$ cat config.mk
export PLATFORM = ihp-sg13g2
export DESIGN_NAME = ps2_key_ctrl
export DESIGN_NICKNAME = d
export VERILOG_FILES = /design/src/rtl/ps2_key_ctrl.sv
export SDC_FILE = /design/constraint.sdc
export NUM_CORES = 1
export LEC_CHECK = 0
export BUFFER_PORTS_ARGS = -buffer_cell sg13g2_buf_2
export CORE_MARGIN = 20
export CORE_UTILIZATION = 45
export CTS_BUF_LIST = sg13g2_buf_16
export DETAILED_ROUTE_END_ITERATION = 16
export PLACE_DENSITY = 0.67
export SYNTH_ARGS = -nofsm -noshare
export SYNTH_HDL_FRONTEND = slang
export SYNTH_SLANG_ARGS = --single-unit
$ cat constraint.sdc
create_clock -name clk -period 4.05 [get_ports clk]
set_input_delay 0 -clock clk [delete_from_list [all_inputs] [get_ports clk]]
set_output_delay 0 -clock clk [all_outputs]
set_load 0.005 [all_outputs]
$ cat src/rtl/ps2_key_ctrl.sv
// ps2_key_ctrl: PS/2 set-2 scan-code parser driving a two-player key bitmap and a press/release event queue
//
// Ports:
//   clk        system clock, all state changes on the rising edge
//   rst        asynchronous, active-low reset
//   rx_byte    scan-code byte from the PS/2 receiver
//   rx_valid   one-cycle strobe qualifying rx_byte
//   key_state  held-key bitmap: [4:0] P1 up/left/down/right/fire, [9:5] P2 same order
//   evt_valid  event queue non-empty
//   evt_code   head event key index (0-9), 0 when empty
//   evt_make   head event kind, 1 = press, 0 = release
//   evt_ready  consumer pops the head when evt_valid & evt_ready
//   ovf        sticky flag, an event was dropped on a full queue
//   ovf_clr    clears ovf (a same-cycle overflow wins)
//
// Parameters:
//   TIMEOUT     cycles without rx_valid after which a pending prefix is abandoned
//   FIFO_DEPTH  event queue depth, power of two in 2..16
//
// Build option:
//   PS2_EXT_KEYS_EN  defined   -> P2 directions are the E0-prefixed arrow keys
//                    undefined -> P2 directions are I/J/K/L and every E0 code is ignored
module ps2_key_ctrl #(
    parameter logic [15:0] TIMEOUT    = 16'd50000,
    parameter int          FIFO_DEPTH = 4
) (
    input  logic       clk,
    input  logic       rst,
    input  logic [7:0] rx_byte,
    input  logic       rx_valid,
    output logic [9:0] key_state,
    output logic       evt_valid,
    output logic [3:0] evt_code,
    output logic       evt_make,
    input  logic       evt_ready,
    output logic       ovf,
    input  logic       ovf_clr
);
    localparam logic [1:0] IDLE    = 2'd0;
    localparam logic [1:0] EXT     = 2'd1;
    localparam logic [1:0] BRK     = 2'd2;
    localparam logic [1:0] EXT_BRK = 2'd3;
    localparam int          AW     = $clog2(FIFO_DEPTH);
    localparam logic [AW:0] FULL   = (AW+1)'(FIFO_DEPTH);

    logic [1:0]    state, state_nx;
    logic [15:0]   tmo_cnt;
    logic          dec_en, dec_ext, dec_make;
    logic          base_hit, p2_hit, hit;
    logic [3:0]    base_idx, p2_idx, idx;
    logic          push, pop, full, accept;
    logic [4:0]    mem [FIFO_DEPTH];
    logic [AW-1:0] wr_ptr, rd_ptr;
    logic [AW:0]   count;

    // Prefix parser. A byte is decoded whenever it completes a sequence,
    // i.e. the FSM lands back in IDLE on it. E0 never completes a sequence:
    // in BRK/EXT_BRK it is a malformed prefix and is simply dropped.
    always_comb begin
        state_nx = state;
        if (rx_valid) begin
            case (state)
                IDLE:    state_nx = (rx_byte == 8'hE0) ? EXT : (rx_byte == 8'hF0) ? BRK : IDLE;
                EXT:     state_nx = (rx_byte == 8'hF0) ? EXT_BRK : IDLE;
                default: state_nx = IDLE;
            endcase
        end else if (state != IDLE && tmo_cnt == TIMEOUT - 16'd1) begin
            state_nx = IDLE;
        end
    end

    assign dec_en   = rx_valid && state_nx == IDLE && rx_byte != 8'hE0;
    assign dec_ext  = state == EXT || state == EXT_BRK;
    assign dec_make = state == IDLE || state == EXT;

    // Keys common to both builds; only reachable without the E0 prefix.
    always_comb begin
        base_hit = !dec_ext;
        base_idx = 4'd0;
        case (rx_byte)
            8'h1D:   base_idx = 4'd0;
            8'h1C:   base_idx = 4'd1;
            8'h1B:   base_idx = 4'd2;
            8'h23:   base_idx = 4'd3;
            8'h29:   base_idx = 4'd4;
            8'h5A:   base_idx = 4'd9;
            default: base_hit = 1'b0;
        endcase
    end

`ifdef PS2_EXT_KEYS_EN
    // P2 directions on the extended arrow keys.
    always_comb begin
        p2_hit = dec_ext;
        p2_idx = 4'd5;
        case (rx_byte)
            8'h75:   p2_idx = 4'd5;
            8'h6B:   p2_idx = 4'd6;
            8'h72:   p2_idx = 4'd7;
            8'h74:   p2_idx = 4'd8;
            default: p2_hit = 1'b0;
        endcase
    end
`else
    // P2 directions on I/J/K/L; extended codes stay unmapped.
    always_comb begin
        p2_hit = !dec_ext;
        p2_idx = 4'd5;
        case (rx_byte)
            8'h43:   p2_idx = 4'd5;
            8'h3B:   p2_idx = 4'd6;
            8'h42:   p2_idx = 4'd7;
            8'h4B:   p2_idx = 4'd8;
            default: p2_hit = 1'b0;
        endcase
    end
`endif

    assign hit = base_hit || p2_hit;
    assign idx = base_hit ? base_idx : p2_idx;

    // Only real state changes become events, so typematic repeats and
    // releases of keys that are not held stay silent.
    assign push   = dec_en && hit && key_state[idx] != dec_make;
    assign full   = count == FULL;
    assign pop    = evt_valid && evt_ready;
    assign accept = push && (!full || pop);

    always_ff @(posedge clk or negedge rst) begin
        if (!rst) begin
            state     <= IDLE;
            tmo_cnt   <= '0;
            key_state <= '0;
            wr_ptr    <= '0;
            rd_ptr    <= '0;
            count     <= '0;
            ovf       <= 1'b0;
        end else begin
            state   <= state_nx;
            tmo_cnt <= (rx_valid || state_nx == IDLE) ? '0 : tmo_cnt + 16'd1;
            if (push)
                key_state[idx] <= dec_make;
            if (accept)
                wr_ptr <= wr_ptr + AW'(1);
            if (pop)
                rd_ptr <= rd_ptr + AW'(1);
            count <= count + {{AW{1'b0}}, accept} - {{AW{1'b0}}, pop};
            ovf   <= (push && !accept) || (ovf && !ovf_clr);
        end
    end

    // Storage needs no reset: the head outputs are masked while empty.
    always_ff @(posedge clk) begin
        if (accept)
            mem[wr_ptr] <= {idx, dec_make};
    end

    assign evt_valid = count != '0;
    assign evt_code  = evt_valid ? mem[rd_ptr][4:1] : 4'd0;
    assign evt_make  = evt_valid && mem[rd_ptr][0];
endmodule

-- Word-level counts from Yosys, hierarchy flattened
Memories as Yosys holds them, arrays and structs flattened.
Cells that the tools add are included.
- flip-flop bits (word level): 36
- RAM bits: 20
- input port bits: 13
- output and inout port bits: 17
- logic and storage cells: 80
- memories kept: 1
- memory list (memory ; words ; width ; rd ports ; clocked after memory_dff ; write ports ; line ; source):
    mem ; 4 ; 5 ; 1 ; 0 ; 1 ; 52 ; logic [4:0] mem [FIFO_DEPTH];
- add/sub/neg operators: 5
- $lt $le $gt $ge: 2
- equal/unequal tests: 18
- multiplexer cells: 20
- reductions and logical operators: 27
- operators with widths (cell ; count):
    $eq A8 B7 Y1 const B ; 4
    $eq A8 B5 Y1 const B ; 3
    $eq A8 B6 Y1 const B ; 3
    $pmux W4 S5 ; 1
    $add A16 B1 Y16 const B ; 1
    $eq A16 B16 Y1 const B ; 1
    $eq A8 B8 Y1 const B ; 2
    $mux W16 ; 1
    $pmux W4 S3 ; 1
    $logic_and A1 B1 Y1 ; 11
    $bwmux W10 ; 1
    $mux W2 ; 5
    $mux W4 ; 2
    $ne A8 B8 Y1 const B ; 1
    $logic_or A1 B1 Y1 ; 6
    $mux W1 ; 6
    $reduce_or A6 Y1 ; 1
    $lt A4 B5 Y1 const B ; 1
    $add A2 B1 Y2 const B ; 2
    $bmux W1 S4 ; 1
    $demux W1 S4 ; 1
    $ge A4 B1 Y1 const B ; 1
    $logic_not A1 Y1 ; 4
    $logic_not A2 Y1 ; 2
    other kinds (10) ; 10

-- Logic depth before layout (Yosys ltp)
Gate-level depths: netlist of run 1.
- word-level depth: 14
- depth in mapped cells: 14

-- Least setup slack after synthesis of run 1
Ideal clock, no wire load.
- path type: register -> register
- start point: register state[0]
- end point: register count[0]
- data arrival time: 1.667 ns
- data required time: 3.922 ns
- path slack: 2.255 ns
- stages on the path, launching flop included: 13
- cell sequence: dfrbpq_1 -> buf_1 -> nor3_1 -> a21oi_1 -> nand2_2 -> mux2_1 -> nor4_2 -> mux2_2 -> buf_8 -> buf_2 -> mux2_1 -> o21ai_1 -> o21ai_1
- cells in the longest elaborated chain, start to end: 12
- elaborated cells between the ends (all ways): 26
- ends and longest elaborated chain (element ; line ; source):
    start: declaration ; 46 ; logic [1:0] state, state_nx;
    start signal: assignment ; 139 ; state <= state_nx;
    $eq A2 B1 Y1 (tied with other cells) ; 62, 73, 74 ;
    $logic_or A1 B1 Y1 / $logic_and A1 B1 Y1 (equally long branches) ; 73, 67 ;
    $logic_not A1 Y1 / $mux W2 (equally long branches) ; 78, 107, 67 ;
    $mux W1 / $mux W2 (equally long branches) ; 80, 61 ;
    $mux W4 / $logic_not A2 Y1 (equally long branches) ; 120, 72 ;
    $bmux W1 S4 / $logic_and A1 B1 Y1 (equally long branches) ; 124, 72 ;
    $mux W1 (not written as such) / $logic_and A1 B1 Y1 (equally long branches) ; 124, 72 ;
    $ne A1 B1 Y1 / $logic_and A1 B1 Y1 (equally long branches) ; 124 ; assign push = dec_en && hit && key_state[idx] != dec_make;
    $logic_and A1 B1 Y1 (*) ; 124 ;
    $logic_and A1 B1 Y1 (*) ; 127 ; assign accept = push && (!full || pop);
    $add A3 B1 Y3 (*) ; 147 ; count <= count + {{AW{1'b0}}, accept} - {{AW{1'b0}}, pop};
    $sub A3 B1 Y3 (*) ; 147 ;
    end signal: assignment ; 147 ;
    end: declaration ; 54 ; logic [AW:0] count;
Every way passes the cells marked *; elsewhere a longest branch is shown, timed or not. The select of a mux whose other input is x is not followed.
A chain may end at the register's enable or synchronous reset.

-- Worst setup path in the final report of run 1
- start point: register state[0]
- end point: memory mem[1][2]
- cells in the longest elaborated chain, start to end: 12
- elaborated cells between the ends (all ways): 26
- ends and longest elaborated chain (element ; line ; source):
    $eq A2 B1 Y1 (tied with other cells) ; 62, 73, 74 ;
    $logic_or A1 B1 Y1 / $logic_and A1 B1 Y1 (equally long branches) ; 73, 67 ;
    $logic_not A1 Y1 / $mux W2 (equally long branches) ; 78, 107, 67 ;
    $mux W1 / $mux W2 (equally long branches) ; 80, 61 ;
    $mux W4 / $logic_not A2 Y1 (equally long branches) ; 120, 72 ;
    $bmux W1 S4 / $logic_and A1 B1 Y1 (equally long branches) ; 124, 72 ;
    $mux W1 (not written as such) / $logic_and A1 B1 Y1 (equally long branches) ; 124, 72 ;
    $ne A1 B1 Y1 / $logic_and A1 B1 Y1 (equally long branches) ; 124 ;
    $logic_and A1 B1 Y1 ; 124 ;
    $logic_and A1 B1 Y1 ; 127 ;
    $mux W1 ; 154 ; if (accept)
    $mux W1 (not written as such) ; 155 ; mem[wr_ptr] <= {idx, dec_make};
    end: declaration ; 52 ;
Several ways; a longest one is shown, not always the timed one. The select of a mux whose other input is x is not followed.

==> impl_metrics.json, run 1 <==
{
  "setup-tns-final_ps": 0,
  "critPathBufInv": 3,
  "start_kind": "flop",
  "dieWidth_um": 152,
  "cts_tree": "built",
  "worst-setup-path-type": "reg2reg",
  "drc": 0,
  "share_seq_of_total_power_pct": 58.7,
  "drv_slew": 0,
  "finalHoldViolCount": 0,
  "cp_max_fo": 8,
  "first_iter_violations": 67,
  "core.rowCount": 28,
  "gp_congestion": 0.509,
  "clock_path_buffers": 2,
  "initial_core_util_pct": 47.8,
  "cp_top_family": "simple AND/OR/NAND/NOR gates",
  "setup_viol": 0,
  "numCtsBuffers": 9,
  "ys_seq_area_share_pct": 48.5,
  "p_comb_share_pct": 9.1,
  "fillCellCount": 647,
  "drv_fanout": 0,
  "syn-mean-instance-area_sq_um": 17.5,
  "critical_path.max_stage_delay_ps": 270,
  "syn_inst": 323,
  "num_vias": 2349,
  "placed_cell_area_sq_um": 6030,
  "first_global_vias": 2486,
  "crit_top_cell": "buf_1",
  "synth_seq_cells": 56,
  "port_buffers": 29,
  "via_per_inst": 6.20,
  "num_antenna_cells": 0,
  "design.die.area_sq_um": 23100,
  "totalWireLength_um": 9540,
  "dp_hpwl_um": 7450,
  "grt_pass1_wl_um": 15400,
  "intPower_mw": 1.25,
  "die_height_um": 152,
  "p_sw_share_pct": 15.7,
  "postCtsSetupRepairBufs": 0,
  "layout_common_cells": "dfrbpq_1 (56), nor2_1 (37), nand2_1 (35), buf_2 (29), mux2_1 (26)",
  "worst_slew_margin_rel_pct": 78.9,
  "tightest_slew_ps": 529,
  "final_common_cell": "dfrbpq_1",
  "htreeDepth": 3,
  "hold_class": "in2async",
  "ios": 30,
  "fin_crit_ps": 2460,
  "yosysUniqueCellTypes": 35,
  "p_leak_nw": 371,
  "core_sq_um": 11800,
  "drive_gt1_share_pct": 12.7,
  "switchingPower_mw": 0.232,
  "worstPathCellList": "buf_1 > nor3_1 > a21oi_1 > nand2_2 > mux2_1 > nor4_2 > mux2_2 > buf_1 > buf_1 > nand3_1 > nor2_2 > mux2_1",
  "ctsResizeCount": 0,
  "clkPwrFrac_pct": 32.1,
  "cp.required_ps": 4090,
  "cp_data_arrival_time_ps": 2510,
  "worst-path-stages": 12,
  "fmax_ghz": 0.406,
  "grt_usage_pct": 5.80,
  "rsz0062_at_grt": "false",
  "reg2reg_depth": 12,
  "skew_ps": 2.38,
  "post_drt_wl_per_cell_um": 25.2,
  "holdBufCountCts": 0,
  "syn2layout_area_growth_pct": 13.8,
  "dp.cells": 370,
  "root_buffer": "buf_16",
  "path_clk_slew_ps": 20,
  "numClockSinks": 56,
  "ys.warnings.count": 1,
  "finalNetCount": 394,
  "ff_latch_area_sq_um": 2740,
  "outcome": "finished clean",
  "fin_cells": 379,
  "fin_crit_sh_pct": 60.8,
  "power_density_nw_per_um2": 229,
  "end_kind": "flop",
  "multiInputGateArea_sq_um": 2720,
  "antenna_left": 0,
  "syn_area_sq_um": 5660,
  "dr.pass1.iters": 4,
  "slowest_stage": "a21oi_1",
  "clock_latency_ps": 160,
  "grt_antenna_before_repair": 0,
  "design_area_sq_um": 6440,
  "vdd_drop_max_v": 0.00239,
  "grt_max_degree": 9,
  "taps": 0,
  "grt_overflow": 0,
  "drv_cap": 0
}
metrics by stage:
stage / util (%) / worst slack [ps] / power (mW) / hold slack (ps)
final: 54.4 / 1590 / 1.48 / 18.6
after global routing: 54.4 / 1350 / 1.52 / 17.0
after CTS: 54.4 / 1580 / 1.48 / 11.6
after detailed placement: 51.0 / 1520 / 1.01 / 188
after global placement: 51.0 / 1590 / 1.01 / 185
after floorplan: - / 2260 / 0.975 / 97.0
synth_stat cells:
library cell | instances | share of area [%]
a21o_1 | 4 | 0.90
a21oi_1 | 7 | 1.1
a221oi_1 | 2 | 0.51
and2_1 | 5 | 0.80
and3_1 | 3 | 0.67
and4_1 | 1 | 0.26
buf_1 | 10 | 1.3
buf_2 | 3 | 0.48
buf_8 | 1 | 0.42
dfrbpq_1 | 56 | 48
inv_1 | 10 | 0.96
inv_2 | 1 | 0.13
mux2_1 | 26 | 8.3
mux2_2 | 1 | 0.35
mux4_1 | 5 | 3.4
nand2_1 | 35 | 4.5
nand2_2 | 1 | 0.19
nand2b_1 | 7 | 1.1
nand3_1 | 13 | 2.1
nand3b_1 | 6 | 1.3
nand4_1 | 10 | 1.9
nor2_1 | 37 | 4.7
nor2_2 | 1 | 0.19
nor2b_1 | 11 | 1.8
nor2b_2 | 2 | 0.45
nor3_1 | 8 | 1.3
nor4_1 | 5 | 0.96
nor4_2 | 4 | 1.5
o21ai_1 | 20 | 3.2
or2_1 | 4 | 0.64
or3_1 | 1 | 0.22
or4_1 | 2 | 0.51
tiehi | 1 | 0.13
xnor2_1 | 11 | 2.8
xor2_1 | 9 | 2.3
power by group through the flow:
stage	Combinational (mW)	Clock (mW)	Sequential, mW
after CTS	0.135	0.480	0.869
final	0.135	0.475	0.868
after global routing	0.145	0.498	0.873
after floorplan	0.129	0	0.846
after global placement	0.133	0	0.875
after detailed placement	0.134	0	0.876
worst paths after layout:
check	startpoint	to	slack, ps
worst max register to register	state[0]	mem[1][2]	1590
worst max-delay path	state[0]	mem[1][2]	1590
worst min register to register	mem[3][0]	mem[3][0]	290
min in group clk	ovf_clr	ovf	30
max in group asynchronous	rst	tmo_cnt[0]	3550
worst min-delay path	rst	key_state[4]	20
layer usage:
| layer | GRT usage [%] | up-vias | routed length (um) |
|---|---|---|---|
| Metal3 | 9.66 | 43 | 4400 |
| Metal1 | - | 1255 | - |
| Metal5 | 0 | - | 0 |
| Metal2 | 14.0 | 1051 | 4870 |
| Metal4 | 0.0590 | 0 | 267 |
cell type report:
cell class | count | area share (%)
Clock buffer | 9 | 6.34
Sequential cell | 56 | 42.6
Tie cell | 20 | 2.25
Inverter | 11 | 0.958
Multi-Input combinational cell | 241 | 42.3
Timing Repair Buffer | 42 | 5.55
registers in the layout (all words and copies together) (netlist names):
| register | count |
|---|---|
| state | 2 |
| count | 3 |
| tmo_cnt | 16 |
| key_state | 10 |
| rd_ptr | 2 |
| wr_ptr | 2 |
| mem | 20 |
| ovf | 1 |
worst register-to-register path, delay by kind of cell, from the launching register on:
| kind | cells | stage delay, ps |
|---|---|---|
| and+or+nand+nor | 5 | 770 |
| DFF | 1 | 230 |
| AOI/OAI and AO/OA | 1 | 270 |
| buffers and inverters | 3 | 530 |
| muxes | 3 | 540 |
cells by family after synthesis:
kind of cell / synth area share, %
AOI/OAI and AO/OA: 5.74
xor gates and xnor gates: 5.13
buffers and inverters: 3.27
DFF: 48.5
muxes: 12.1
other: 0.128
and+or+nand+nor: 25.2
(Power assumes the default switching activity.)
==> run 2, diff against run 1 <==
--- a/config.mk
+++ b/config.mk
@@ -5,6 +5,7 @@
 export SDC_FILE = /design/constraint.sdc
 export NUM_CORES = 1
 export LEC_CHECK = 0
+export ABC_AREA = 1
 export BUFFER_PORTS_ARGS = -buffer_cell sg13g2_buf_2
 export CORE_MARGIN = 20
 export CORE_UTILIZATION = 45
==> constraint.sdc (replaced) <==
create_clock -name clk -period 2.4 [get_ports clk]
set_input_delay 0 -clock clk [delete_from_list [all_inputs] [get_ports clk]]
set_output_delay 0 -clock clk [all_outputs]
set_load 0.005 [all_outputs]
==> impl_metrics.json, run 2 <==
{
  "gr-usage-metal3_pct": 9.23,
  "taps": 0,
  "cp_max_fo": 8,
  "root_buffer": "buf_16",
  "finalHoldViolCount": 0,
  "grt_use_metal4_pct": 0,
  "critical_path.max_stage_delay_ps": 220,
  "p_sw_share_pct": 20.0,
  "power_density_nw_per_um2": 413,
  "finalNetCount": 484,
  "cp_top_family": "simple AND/OR/NAND/NOR gates",
  "vdd_drop_max_v": 0.00594,
  "wl_metal2_um": 5180,
  "final_common_cell": "nand2_1",
  "post_drt_wl_per_cell_um": 20.0,
  "cts_tree": "built",
  "slowest_stage": "nand3_1",
  "final_util_pct": 54.9,
  "design.die.area_sq_um": 23100,
  "drv_fanout": 0,
  "design_area_sq_um": 6470,
  "p_total_mw": 2.67,
  "fin_crit_ps": 1990,
  "yosysTopAreaCell": "dfrbpq_1",
  "grt_max_degree": 9,
  "drv_cap": 0,
  "syn2layout_area_growth_pct": 14.8,
  "synth_most_common_cell": "nand2_1",
  "setup-tns-final_ps": 0,
  "syn_area_sq_um": 5640,
  "die_height_um": 152,
  "numCtsBuffers": 9,
  "setup_viol": 0,
  "reg.largest.list": "mem (20), tmo_cnt (16), key_state (10)",
  "metal4WireLength_um": 117,
  "outcome": "finished clean",
  "grt_antenna_before_repair": 0,
  "num_antenna_cells": 0,
  "grt_overflow": 0,
  "numClockSinks": 56,
  "worst-setup-path-type": "reg2reg",
  "core_sq_um": 11800,
  "worstSetupStartpoint": "state[0]",
  "dieWidth_um": 152,
  "ys_seq_area_share_pct": 48.7,
  "htreeDepth": 3,
  "largest_reg_flops": 20,
  "crit-reg2reg-launch": "state[0]",
  "path_clk_slew_ps": 20,
  "fillCellCount": 686,
  "p_comb_share_pct": 14.3,
  "start_kind": "flop",
  "layout_common_cells": "nand2_1 (79), dfrbpq_1 (56), nor2_1 (49), inv_1 (45), o21ai_1 (37)",
  "synth_seq_cells": 56,
  "reg2reg_depth": 14,
  "worst_slew_margin_rel_pct": 79.1,
  "dr.pass1.iters": 4,
  "placed_cell_area_sq_um": 6060,
  "share_seq_of_total_power_pct": 55.7,
  "holdBufCountCts": 0,
  "ios": 30,
  "critPathBufInv": 2,
  "clock_latency_ps": 170,
  "grt_usage_pct": 5.75,
  "skew_ps": 8.81,
  "worstPathCellList": "inv_1 > nand2_2 > a21oi_2 > nand2_1 > nor2b_2 > nor2_1 > nand2_1 > nand3_1 > nand3_1 > nand2_2 > nor3_2 > nand3_1 > buf_1 > o21ai_1",
  "p_leak_nw": 361,
  "drive_gt1_share_pct": 14.7,
  "syn-mean-instance-area_sq_um": 14.0,
  "dp_hpwl_um": 7510,
  "intPower_mw": 2.14,
  "dp.cells": 460,
  "drc": 0,
  "r2r_slack_ps": 410,
  "fin_cells": 469,
  "fmax_ghz": 0.502,
  "largest-register": "mem",
  "ys.flop_type": "dfrbpq_1",
  "rsz0062_at_grt": "false",
  "totalWireLength_um": 9370,
  "busiest_layer": "Metal2",
  "initial_core_util_pct": 47.8,
  "clkPwrFrac_pct": 30.0,
  "fin_crit_sh_pct": 82.9,
  "synthTopCellsByArea": "dfrbpq_1 (49%), nand2_1 (10%), nor2_1 (6.3%)",
  "crit_top_cell": "nand3_1",
  "postCtsSetupRepairBufs": 0,
  "core.rowCount": 28,
  "port_buffers": 29,
  "first_global_vias": 2707,
  "synth_common_cells": "nand2_1 (79), dfrbpq_1 (56), nor2_1 (49)",
  "hold_class": "in2async",
  "clock_path_buffers": 2,
  "synth_top_area_share_pct": 48.7,
  "via_per_inst": 5.59,
  "tightest_slew_ps": 525,
  "yosysUniqueCellTypes": 27,
  "cp_data_arrival_time_ps": 2020,
  "grt_use_metal2_pct": 14.4,
  "switchingPower_mw": 0.534,
  "ys.warnings.count": 1,
  "cp.required_ps": 2430,
  "reg2reg_to": "mem[1][3]",
  "grt_pass1_wl_um": 15700,
  "end_kind": "flop",
  "first_iter_violations": 119,
  "ctsResizeCount": 0,
  "syn_inst": 404,
  "wl_metal3_um": 4070,
  "gp_congestion": 0.498,
  "drv_slew": 0,
  "antenna_left": 0,
  "num_vias": 2620
}
[run 2: power by group through the flow]
stage	clock network, mW	logic (mW)	registers (mW)
final	0.800	0.383	1.49
after global routing	0.844	0.442	1.49
after detailed placement	0	0.387	1.50
after global placement	0	0.381	1.50
after CTS	0.815	0.390	1.49
after floorplan	0	0.250	1.48
[run 2: area by class of cell]
cell class | instances | area [sq um] | share of cell area (%)
inverters | 51 | 303 | 4.68
repair buffers | 45 | 381 | 5.89
multi-input cells | 288 | 2490 | 38.5
clock buffers | 9 | 408 | 6.31
tie cells | 20 | 145 | 2.24
flip-flops and latches | 56 | 2740 | 42.4
[run 2: logic make-up after synthesis]
| group | count (synthesis) | synth area share (%) |
|---|---|---|
| other | 1 | 0.129 |
| buffers and inverters | 59 | 7.05 |
| AO/OA/AOI/OAI | 58 | 9.53 |
| flip-flops | 56 | 48.7 |
| AND/OR/NAND/NOR | 225 | 33.3 |
| XOR/XNOR | 5 | 1.29 |
[run 2: per-stage QoR]
step                      setup slack, ps  hold slack, ps
after floorplan                       706            97.0
after global placement                286             185
after detailed placement              258             187
after CTS                             392            13.7
after global routing                  123            24.0
final                                 410            24.3
[run 2: per-layer routing]
layer / up-vias / part of all wire [%]
Metal2: 1140 / 55
Metal4: 0 / 1.2
Metal5: - / 0
Metal3: 24 / 43
Metal1: 1456 / -
[run 2: worst max-delay path by stage]
stage | depth (start not counted) | to | slack [ps]
after floorplan | 24 | tmo_cnt[15] | 710
after global placement | 21 | mem[1][4] | 290
after detailed placement | 20 | mem[1][1] | 260
after CTS | 14 | mem[1][3] | 390
after global routing | 20 | mem[1][1] | 120
final | 14 | mem[1][3] | 410
